**src/rtl/hazard_pkg.sv**
```systemverilog
// Shared hazard-detection types and the register match helper used by the stall
// and forwarding logic.
package hazard_pkg;

    localparam int unsigned REG_W = 5;

    typedef enum logic [1:0] {
        HZ_RUN      = 2'd0,
        HZ_BR_LD2   = 2'd1,
        HZ_MEM_WAIT = 2'd2
    } hzState_t;

    localparam logic [REG_W-1:0] REG_ZERO = 5'd0;

    // True when a producer destination r feeds a source the ID instruction reads; $0 never matches.
    function automatic logic regMatch(
        input logic [REG_W-1:0] r,
        input logic [REG_W-1:0] rs,
        input logic [REG_W-1:0] rt,
        input logic             usesRt
    );
        return (r != REG_ZERO) && ((r == rs) || (usesRt && (r == rt)));
    endfunction

endpackage

```
**src/rtl/hazard_sat_counter.sv**
```systemverilog
// Saturating up-counter with synchronous clear, used for stall-cycle statistics.
module hazard_sat_counter #(
    parameter int unsigned CNT_W = 16
) (
    input  logic             clk,
    input  logic             reset,
    input  logic             en,
    output logic [CNT_W-1:0] count
);

    localparam logic [CNT_W-1:0] CNT_MAX = '1;

    always_ff @(posedge clk) begin
        if (reset) begin
            count <= '0;
        end else if (en && (count != CNT_MAX)) begin
            count <= count + CNT_W'(1);
        end
    end

endmodule

```
**src/rtl/hazard_stall_unit.sv**
```systemverilog
// Pipeline stall/flush controller: load-use, branch-in-ID on in-flight results,
// and data-memory wait handling, with a saturating stall-cycle counter.
module hazard_stall_unit
    import hazard_pkg::*;
#(
    parameter int unsigned CNT_W = 16
) (
    input  logic             clk,
    input  logic             reset,
    input  logic             ID_EX__MemRead,
    input  logic             ID_EX__RegWrite,
    input  logic [4:0]       ID_EX__rWR,
    input  logic             EX_MEM__MemRead,
    input  logic [4:0]       EX_MEM__rWR,
    input  logic [4:0]       IF_ID__rs,
    input  logic [4:0]       IF_ID__rt,
    input  logic             IF_ID__UsesRt,
    input  logic             IF_ID__Branch,
    input  logic             ID__BranchTaken,
    input  logic             dmem_req,
    input  logic             dmem_ready,
    output logic             PCWrite,
    output logic             IF_ID__Write,
    output logic             ID_EX__Bubble,
    output logic             IF_ID__Flush,
    output logic             BackHold,
    output logic [CNT_W-1:0] STALL_CNT
);

    hzState_t state;
    hzState_t nextState;

    logic exMatch;
    logic memMatch;
    logic loadUse;
    logic branchEx;
    logic branchLoad;
    logic branchMem;
    logic memWait;
    logic doStall;
    logic doFreeze;

    assign exMatch    = regMatch(ID_EX__rWR, IF_ID__rs, IF_ID__rt, IF_ID__UsesRt);
    assign memMatch   = regMatch(EX_MEM__rWR, IF_ID__rs, IF_ID__rt, IF_ID__UsesRt);
    assign loadUse    = ID_EX__MemRead && exMatch;
    assign branchEx   = IF_ID__Branch && ID_EX__RegWrite && !ID_EX__MemRead && exMatch;
    assign branchLoad = IF_ID__Branch && ID_EX__MemRead && exMatch;
    assign branchMem  = IF_ID__Branch && EX_MEM__MemRead && memMatch;
    assign memWait    = dmem_req && !dmem_ready;

    always_ff @(posedge clk) begin
        if (reset) begin
            state <= HZ_RUN;
        end else begin
            state <= nextState;
        end
    end

    // Next state plus Mealy outputs; reset forcing overrides everything last.
    always_comb begin
        nextState     = state;
        doStall       = 1'b0;
        doFreeze      = 1'b0;
        PCWrite       = 1'b1;
        IF_ID__Write  = 1'b1;
        ID_EX__Bubble = 1'b0;
        BackHold      = 1'b0;
        IF_ID__Flush  = IF_ID__Branch && ID__BranchTaken;

        case (state)
            HZ_RUN: begin
                if (memWait) begin
                    doFreeze  = 1'b1;
                    nextState = HZ_MEM_WAIT;
                end else if (branchLoad) begin
                    doStall   = 1'b1;
                    nextState = HZ_BR_LD2;
                end else if (loadUse || branchEx || branchMem) begin
                    doStall   = 1'b1;
                end
            end
            HZ_BR_LD2: begin
                if (memWait) begin
                    doFreeze  = 1'b1;
                    nextState = HZ_MEM_WAIT;
                end else begin
                    doStall   = 1'b1;
                    nextState = HZ_RUN;
                end
            end
            HZ_MEM_WAIT: begin
                // The completing cycle is frozen too; ID hazards are re-checked next cycle.
                doFreeze = 1'b1;
                if (!memWait) begin
                    nextState = HZ_RUN;
                end
            end
            default: begin
                nextState = HZ_RUN;
            end
        endcase

        if (doStall || doFreeze) begin
            PCWrite       = 1'b0;
            IF_ID__Write  = 1'b0;
            IF_ID__Flush  = 1'b0;
            ID_EX__Bubble = doStall;
            BackHold      = doFreeze;
        end

        if (reset) begin
            PCWrite       = 1'b0;
            IF_ID__Write  = 1'b0;
            ID_EX__Bubble = 1'b1;
            IF_ID__Flush  = 1'b1;
            BackHold      = 1'b0;
        end
    end

    hazard_sat_counter #(
        .CNT_W(CNT_W)
    ) u_stallCnt (
        .clk  (clk),
        .reset(reset),
        .en   (!PCWrite),
        .count(STALL_CNT)
    );

endmodule
```
**config.mk**
```make
export PLATFORM = ihp-sg13g2
export DESIGN_NAME = hazard_stall_unit
export DESIGN_NICKNAME = d
export VERILOG_FILES = /design/src/rtl/hazard_pkg.sv /design/src/rtl/hazard_sat_counter.sv /design/src/rtl/hazard_stall_unit.sv
export SDC_FILE = /design/constraint.sdc
export NUM_CORES = 1
export LEC_CHECK = 0
export BUFFER_PORTS_ARGS = -buffer_cell sg13g2_buf_2
export CAP_MARGIN = 20
export CORE_MARGIN = 20
export CORE_UTILIZATION = 47
export DETAILED_ROUTE_END_ITERATION = 8
export MAX_ROUTING_LAYER = Metal4
export PLACE_DENSITY = 0.76
export SLEW_MARGIN = 20
export SYNTH_ARGS = -nofsm -noshare
export SYNTH_HDL_FRONTEND = slang
export SYNTH_HIERARCHICAL = 1
export SYNTH_SLANG_ARGS = --single-unit
export TNS_END_PERCENT = 5
```
**constraint.sdc**
```tcl
create_clock -name clk -period 1.25 [get_ports clk]
set_input_delay 0 -clock clk [delete_from_list [all_inputs] [get_ports clk]]
set_output_delay 0 -clock clk [all_outputs]
set_load 0.03 [all_outputs]
```
==> flow_summary.yaml, run 1 <==
placed_design:
  gp_congestion: 0.677
  place_worst_setup_slack_ns: -0.243
  io_buffers: 50
  dpl-instance-area_sq_um: 3390
  dp_hpwl_um: 5050
routing:
  drt_wl_total_um: 6450
  initialDrtViolationCount: 45
  route.detailed.drc: 0
  antenna_left: 0
  routedWlPerCell_um: 21.9
  num_vias: 1650
  viasPerCell: 5.59
  drt-pass1-iter-count: 4
clock_network:
  clock_latency_ns: 0.19
  numCtsBuffers: 5
  clk_path_buf_depth: 2
  path_clk_slew_ns: 0.04
  htreeDepth: 2
  tritoncts: "done"
  clkSinkCount: 18
  clockRootBuffer: "buf_4"
grt:
  grt_pass1_wl_um: 9700
  grt_max_degree: 9
  antenna_found_initial: 0
  grt_pass1_vias: 1652
  grtUsageTotal: 0.0950
  grt_remaining_overflow: 0
logic_synthesis:
  yosys_warnings: 4
  synth_comb_area_leader: "simple AND/OR/NAND/NOR gates"
  synth-seq-cells: 18
  syn_area_per_cell_sq_um: 14.3
  netlist_instances: 175
  synth_flop_cell: "dfrbpq_1"
  synth_xor_area_frac: 0.104
  synth.area.mux_share: 0.0290
  synth_cell_types: 30
  synth_simple_gate_area_frac: 0.339
  syn_area_sq_um: 2500
  synth_compound_area_frac: 0.138
  ys_seq_area_frac: 0.352
critical_path:
  crit_type: "primary input to register"
  slowest_stage: "and4_1"
  critical_path_required_ns: 1.32
  cp.arrival_ns: 1.40
  critPathCaptureType: "register"
  crit_fanout: 5
  crit_chain: "buf_16 > or2_1 > a221oi_1 > a22oi_1 > nor3_2 > or4_1 > and4_1 > nand4_1 > a21o_1 > a21oi_1"
  critPathLaunchType: "primary input"
  slowest_delay_ns: 0.21
flow_run:
  drv_cap: 0
floorplanning:
  core_sq_um: 4930
  die_w_um: 113
  die_area_sq_um: 12800
  nWellTaps: 0
  start_util: 0.508
  ios: 51
  fp.dieH_um: 113
  rows: 18
pwr:
  pwr_density_cell_nw_per_um2: 356
  finalPower_mw: 1.32
  ir_drop_v: 0.00241
  p_leak_nw: 101
sta:
  slew_violations: 0
  drv_fanout: 0
  fin_crit_ns: 1.34
  worst_slack_ns: -0.0868
  period_share: 1.07
  tightest_slew_ns: 0.241
  setup_violations: 12
  fmax_mhz: 748
  finClkSkew_ns: 0.00111
  slew_headroom: 0.904
  fin_setup_tns_ns: -0.517
  final_hold_viol_count: 0
  rsz0062_at_grt: "yes"
min_path:
  hp-class: "primary input to register"
final_layout:
  final_core_util: 0.750
  fin_nets: 325
  stdcell_area_sq_um: 3700
  layout-drive-gt1-share: 0.247
  nFillCells: 229
  n_antenna_cell: 0
  area_growth_pct: 47.8
run_status:
  violations: "setup timing"
  status: "finished with violations"
-- final timing paths --
kind                                            from                    to  slack (ns)  depth (start not counted)
worst max-delay path                   ID_EX__rWR[3]   u_stallCnt/count[6]       -0.09                         10
worst min-delay path                           reset  u_stallCnt/count[15]       0.009                          2
worst max register to register              state[0]   u_stallCnt/count[6]       -0.04                          7
worst min register to register  u_stallCnt/count[10]  u_stallCnt/count[10]        0.32                          2
-- state kept, by name, indices dropped and copies added (netlist names) --
name              count
state                 2
u_stallCnt/count     16
-- routing by layer --
layer | wire (um) | vias up | track usage | share of wire
Metal1 | - | 866 | - | -
Metal2 | 3670 | 738 | 0.182 | 0.57
Metal3 | 2520 | 46 | 0.101 | 0.39
Metal4 | 256 | 0 | 0 | 0.040
Metal5 | 0 | - | - | 0
-- cell usage in the layout (no fill, tap or decap), drive strengths merged, types with 5 or more instances in the layout --
cell    Yosys  layout
buf         4     104
xor2       18      18
tiehi       2      18
dfrbpq     18      18
a21oi      17      17
nor2       14      14
inv         9      11
o21ai      10      10
nand2      10      10
nor3       10      10
nand3       9       9
nor4        9       9
and2        7       7
nand4       5       5
-- where the power goes --
| group | total (mW) | internal, mW | switching, mW |
|---|---|---|---|
| combinational | 0.239 | 0.117 | 0.122 |
| sequential | 0.794 | 0.789 | 0.00505 |
| clock | 0.282 | 0.151 | 0.130 |
-- critical path: cells and delay by family --
| kind | cells | cell delay [ns] |
|---|---|---|
| buffers and inverters | 1 | 0.06 |
| AO/OA/AOI/OAI | 4 | 0.55 |
| AND/OR/NAND/NOR | 5 | 0.80 |
-- cells in the mapped netlist, drive strengths merged, types with 4 or more instances --
cell type  count  share of area
a21oi         17          0.062
nand3          9          0.033
nand2b         4          0.014
nor4           9          0.052
buf            4          0.012
nor2b          4          0.014
mux2           4          0.029
nand2         10          0.030
o21ai         10          0.036
and2           7          0.025
nor2          14          0.041
nand4          5          0.022
dfrbpq        18           0.35
xor2          18           0.10
inv            9          0.020
nor3          10          0.042
-- kinds of logic after synthesis --
logic type | after synthesis
AND/OR/NAND/NOR | 85
AO/OA/AOI/OAI | 35
XOR/XNOR | 18
flip-flops | 18
buffers and inverters | 13
multiplexers | 4
other | 2
-- cell type report --
cell class,instances,area [sq um],share of cell area
Timing Repair Buffer,101,978,0.264
Multi-Input combinational cell,142,1570,0.425
Tie cell,18,131,0.0353
Inverter,9,50.8,0.0137
Clock inverter,2,10.9,0.00294
Clock buffer,5,72.6,0.0196
Sequential cell,18,884,0.239
-- metrics by stage --
stage,cells,hold slack (ns)
6_report,295,0.00913
5_1_grt,295,0.0163
4_1_cts,293,0.00962
3_5_place_dp,282,0.171
3_3_place_gp,282,0.172
2_1_floorplan,191,0.0862
-- what timing repair did --
item / CTS / global route
gates resized for setup: 0 / 17
hold buffers: 2 / 0
cloned: 0 / 0
endpoints found under the hold margin: 1 / 0
setup endpoints to repair: 8 / 14
setup buffers: 2 / 2
pin swaps: 6 / 14
No activity file was read; power rests on OpenSTA's default activity.
==> run 2, diff against run 1 <==
--- a/config.mk
+++ b/config.mk
@@ -5,7 +5,7 @@
 export SDC_FILE = /design/constraint.sdc
 export NUM_CORES = 1
 export LEC_CHECK = 0
-export BUFFER_PORTS_ARGS = -buffer_cell sg13g2_buf_2
+export BUFFER_PORTS_ARGS = -buffer_cell sg13g2_buf_1
 export CAP_MARGIN = 20
 export CORE_MARGIN = 20
 export CORE_UTILIZATION = 47
==> flow_summary.yaml, run 2 (synthesis gave the netlist of run 1 again) <==
critical_path:
  path_common_cell: "buf_1"
  critical_path_required_ns: 1.25
  critPathLaunchType: "primary input"
  cp.arrival_ns: 1.30
  slowest_delay_ns: 0.16
  reg2reg_slack_ns: -0.01
  cp_num_buf_inv: 10
  critPathCaptureType: "primary output"
  path_delay_family: "buffers and inverters"
  crit_chain: "buf_1 > buf_1 > xor2_1 > nor3_2 > a22oi_1 > buf_1 > buf_1 > buf_1 > buf_1 > buf_1 > buf_1 > buf_2 > nor3_1 > a221oi_1 > buf_2"
  crit_type: "primary input to primary output"
  ff2ff_path_depth: 8
  slowest_stage: "buf_2"
  r2r_end: "u_stallCnt/count[13]"
  crit_fanout: 3
  rr_startpoint: "state[1]"
clock_network:
  htreeDepth: 2
  clockRootBuffer: "buf_4"
  clkSinkCount: 18
  clk_path_buf_depth: 2
  tritoncts: "done"
  path_clk_slew_ns: 0.04
  numCtsBuffers: 5
  clock_latency_ns: 0.19
sta:
  rsz0062_at_grt: "yes"
  setup_violations: 4
  fmax_mhz: 769
  fin_crit_ns: 1.30
  final_hold_viol_count: 0
  period_share: 1.04
  drv_fanout: 0
  slew_headroom: 0.906
  fin_setup_tns_ns: -0.0781
  tightest_slew_ns: 0.235
  finClkSkew_ns: 0.00341
  worst_slack_ns: -0.0506
  slew_violations: 0
final_layout:
  instances_no_fill: 299
  final_core_util: 0.741
  fin_nets: 329
  reg.largest.list: "u_stallCnt/count: 16 flops, state: 2 flops"
  largest_register: "u_stallCnt/count"
  n_antenna_cell: 0
  mostFrequentLayoutCells: "buf_1, xor2_1, tiehi"
  mostFrequentLayoutCell: "buf_1"
  area_growth_pct: 45.9
  largest_register_ff_count: 16
  nFillCells: 239
  layout-drive-gt1-share: 0.137
routing:
  drt-pass1-iter-count: 4
  routedWlPerCell_um: 20.9
  initialDrtViolationCount: 96
  antenna_left: 0
  num_vias: 1638
  viasPerCell: 5.48
  route.detailed.drc: 0
  drt_wl_total_um: 6260
min_path:
  hp-class: "primary input to register"
  hold_end: "u_stallCnt/count[7]"
  hold_depth: 2
  hp-start: "reset"
pwr:
  seqPwrFrac: 0.607
  clkPwrFrac: 0.215
  p_switching_mw: 0.260
  ir_drop_v: 0.00634
  sw_frac_of_total: 0.199
  p_leak_nw: 98.2
  p_comb_frac: 0.178
  intPower_mw: 1.05
  pwr_density_cell_nw_per_um2: 358
flow_run:
  drv_cap: 0
floorplanning:
  die_w_um: 113
  nWellTaps: 0
  start_util: 0.508
  ios: 51
  die_area_sq_um: 12800
  rows: 18
  core_sq_um: 4930
  fp.dieH_um: 113
run_status:
  status: "finished with violations"
  violations: "setup timing"
grt:
  grt_remaining_overflow: 0
  antenna_found_initial: 0
  grt_pass1_wl_um: 9530
  grtUsageTotal: 0.0935
  grt_max_degree: 9
  grt_pass1_vias: 1583
placed_design:
  dp.cells: 279
  gp_congestion: 0.685
  dp_hpwl_um: 4830
  io_buffers: 50
run 2: changes by cell type in the layout (fill, tap and decap cells not counted):
cell | previous run | this run
and2_2 | 0 | 2
nor4_1 | 5 | 4
and2_1 | 7 | 5
buf_8 | 4 | 7
buf_16 | 2 | 0
buf_2 | 47 | 10
inv_1 | 10 | 11
inv_2 | 1 | 0
buf_1 | 46 | 86
nor2_1 | 14 | 12
nor2_2 | 0 | 2
nor4_2 | 4 | 5
run 2: metrics by stage:
| step | power (mW) | area (sq um) | hold slack (ns) | setup slack [ns] |
|---|---|---|---|---|
| after floorplan | 0.909 | 2630 | 0.0862 | -0.0179 |
| after global placement | 0.986 | 3270 | 0.179 | -0.225 |
| after detailed placement | 0.991 | 3270 | 0.182 | -0.241 |
| after CTS | 1.28 | 3490 | 0.0641 | -0.00659 |
| after global routing | 1.36 | 3650 | 0.0775 | -0.146 |
| final | 1.31 | 3650 | 0.0746 | -0.0506 |
run 2: metal layers:
layer	up-vias	wire length, um	global-route usage
Metal5	-	0	-
Metal3	58	2420	0.0920
Metal2	702	3570	0.188
Metal4	0	273	0.00115
Metal1	878	-	-
run 2: worst register-to-register path: cells and delay by family, from the launching register on:
family,cells,stage delay [ns]
compound gates,1,0.06
buf+inv,1,0.13
flops,1,0.18
simple gates,6,0.78
run 2: how the worst max path moves through the flow:
stage | start | end | slack (ns) | cells after the start
after floorplan | ID_EX__rWR[3] | u_stallCnt/count[6] | -0.02 | 9
after global placement | ID_EX__rWR[3] | u_stallCnt/count[14] | -0.22 | 10
after detailed placement | ID_EX__rWR[0] | u_stallCnt/count[10] | -0.24 | 12
after CTS | state[0] | u_stallCnt/count[13] | -0.007 | 8
after global routing | IF_ID__rs[4] | IF_ID__Flush | -0.15 | 15
final | IF_ID__rs[3] | IF_ID__Flush | -0.05 | 15
run 2: area by class of cell:
class | instances | area [sq um] | share of cell area
timing repair buffer | 105 | 913 | 0.250
multi-input combinational | 142 | 1590 | 0.436
clock buffer | 5 | 72.6 | 0.0199
tie | 18 | 131 | 0.0357
inverter | 9 | 49.0 | 0.0134
clock inverter | 2 | 10.9 | 0.00298
sequential | 18 | 884 | 0.242
run 2: power groups by stage:
stage	sequential (mW)	combinational, mW	clock [mW]
3_3_place_gp	0.802	0.184	0
3_5_place_dp	0.803	0.188	0
2_1_floorplan	0.811	0.0977	0
5_1_grt	0.794	0.252	0.318
4_1_cts	0.793	0.200	0.290
6_report	0.794	0.233	0.282
run 2: repair_timing:
item	CTS	global route
hold buffers	2	0
resized for setup	4	30
hold endpoints to repair	1	0
endpoints found under the setup margin	9	20
pin swaps	10	12
setup buffers	11	0
==> run 3, diff against run 2 <==
--- a/config.mk
+++ b/config.mk
@@ -8,10 +8,11 @@
 export BUFFER_PORTS_ARGS = -buffer_cell sg13g2_buf_1
 export CAP_MARGIN = 20
 export CORE_MARGIN = 20
-export CORE_UTILIZATION = 47
+export CORE_UTILIZATION = 48
+export CTS_BUF_LIST = sg13g2_buf_4 sg13g2_buf_8
 export DETAILED_ROUTE_END_ITERATION = 8
 export MAX_ROUTING_LAYER = Metal4
-export PLACE_DENSITY = 0.76
+export PLACE_DENSITY = 0.87
 export SLEW_MARGIN = 20
 export SYNTH_ARGS = -nofsm -noshare
 export SYNTH_HDL_FRONTEND = slang
==> flow_summary.yaml, run 3 (synthesis gave the netlist of run 1 again) <==
pwr:
  sw_frac_of_total: 0.204
  finalPower_mw: 1.31
  intPower_mw: 1.04
  clkPwrFrac: 0.215
  p_switching_mw: 0.268
  seqPwrFrac: 0.606
  p_comb_frac: 0.179
  ir_drop_v: 0.00280
  pwr_density_cell_nw_per_um2: 362
  p_leak_nw: 96.6
routing:
  wl_metal2_um: 3430
  antenna_left: 0
  initialDrtViolationCount: 103
  drt_wl_total_um: 6640
  viasPerCell: 5.79
  drt-pass1-iter-count: 4
  num_vias: 1713
  wl_metal4_um: 444
  metal3WireLength_um: 2760
  route.detailed.drc: 0
  routedWlPerCell_um: 22.4
final_layout:
  largest_register_ff_count: 16
  layout-drive-gt1-share: 0.142
  fin_nets: 326
  reg.largest.list: "u_stallCnt/count: 16 flops, state: 2 flops"
  mostFrequentLayoutCells: "buf_1, xor2_1, tiehi"
  area_growth_pct: 44.7
  mostFrequentLayoutCell: "buf_1"
  n_antenna_cell: 0
  largest_register: "u_stallCnt/count"
  nFillCells: 245
critical_path:
  critical_path_required_ns: 1.31
  cp.arrival_ns: 1.40
  critPathLaunchType: "primary input"
  slowest_stage: "and4_1"
  crit_type: "primary input to register"
  slowest_delay_ns: 0.21
  crit_fanout: 4
  crit_chain: "buf_1 > xor2_1 > nor4_2 > a22oi_1 > nor3_2 > or4_1 > and4_1 > nand4_1 > a21o_1 > a21oi_1"
  critPathCaptureType: "register"
sta:
  fin_crit_ns: 1.34
  tightest_slew_ns: 0.251
  period_share: 1.07
  slew_violations: 0
  drv_fanout: 0
  final_hold_viol_count: 0
  rsz0062_at_grt: "yes"
  slew_headroom: 0.900
  worst_slack_ns: -0.0914
  setup_violations: 10
  finClkSkew_ns: 0.00415
  fmax_mhz: 745
clock_network:
  clockRootBuffer: "buf_4"
  numCtsBuffers: 5
  path_clk_slew_ns: 0.04
  htreeDepth: 2
  clkSinkCount: 18
  clock_latency_ns: 0.19
  clk_path_buf_depth: 2
  tritoncts: "done"
floorplanning:
  fp.dieH_um: 112
  nWellTaps: 0
  die_area_sq_um: 12600
  die_w_um: 112
  core_sq_um: 4900
  ios: 51
  rows: 18
  start_util: 0.511
run_status:
  status: "finished with violations"
  violations: "setup timing"
grt:
  grt_remaining_overflow: 0
  grt_pass1_vias: 1552
  grt_max_degree: 9
  grt_pass1_wl_um: 9720
  antenna_found_initial: 0
  grtUsageTotal: 0.0983
placed_design:
  io_buffers: 50
  place_worst_setup_slack_ns: -0.295
  gp_congestion: 0.749
  dp_hpwl_um: 4920
flow_run:
  drv_cap: 0
min_path:
  hp-class: "primary input to register"
run 3: changes by cell type in the layout (fill, tap and decap cells not counted), moves of 2 or more:
cell,delta
nor3_1,-2
buf_8,-5
nor3_2,+2
nor4_2,+2
nor4_1,-2
run 3: power groups by stage:
stage               combinational [mW]  sequential [mW]  clock (mW)
floorplan                       0.0977            0.811           0
global placement                 0.182            0.802           0
detailed placement               0.188            0.803           0
CTS                              0.202            0.794       0.290
global route                     0.254            0.794       0.315
finish                           0.235            0.794       0.282
run 3: what timing repair did:
item | 4_1_cts | 5_1_grt
resized for setup | 10 | 21
hold buffers | 1 | 0
hold endpoints to repair | 1 | 0
setup endpoints to repair | 11 | 18
setup buffers | 9 | 7
pin swaps | 11 | 16
run 3: worst max-delay path, delay by kind of cell:
kind | cells | cell delay, ns
AOI/OAI and AO/OA | 3 | 0.35
xor gates and xnor gates | 1 | 0.14
buffers and inverters | 1 | 0.09
and+or+nand+nor | 5 | 0.82
run 3: per-layer routing:
layer	vias to the layer above	track usage	part of all wire
Metal5	-	-	0
Metal4	0	0.000778	0.067
Metal3	80	0.101	0.42
Metal2	766	0.193	0.52
Metal1	867	-	-
run 3: cell type report:
class                      instances  area, sq um  share of cell area
tie                               18          131              0.0361
inverter                           9         49.0              0.0135
timing repair buffer             102          846               0.233
sequential                        18          884               0.244
multi-input combinational        142         1630               0.450
clock inverter                     2         10.9             0.00300
clock buffer                       5         72.6              0.0200
run 3: stage by stage:
stage / utilization / TNS, ns / hold WS, ns / area (sq um) / std cells
3_3_place_gp: 0.659 / -2.62 / 0.185 / 3230 / 273
3_5_place_dp: 0.659 / -3.56 / 0.186 / 3230 / 273
4_1_cts: 0.701 / -0.00588 / 0.00433 / 3430 / 290
2_1_floorplan: - / -0.0486 / 0.0862 / 2630 / 191
5_1_grt: 0.740 / -1.80 / 0.00787 / 3620 / 296
6_report: 0.740 / -0.289 / 0.0135 / 3620 / 296
run 3: worst paths after layout:
| path | cells after the start | from | endpoint | slack (ns) |
|---|---|---|---|---|
| worst min register to register | 2 | u_stallCnt/count[10] | u_stallCnt/count[10] | 0.34 |
| worst max register to register | 9 | state[1] | u_stallCnt/count[6] | -0.03 |
| worst min-delay path | 3 | IF_ID__Branch | state[0] | 0.01 |
| worst max-delay path | 10 | ID_EX__rWR[4] | u_stallCnt/count[6] | -0.09 |
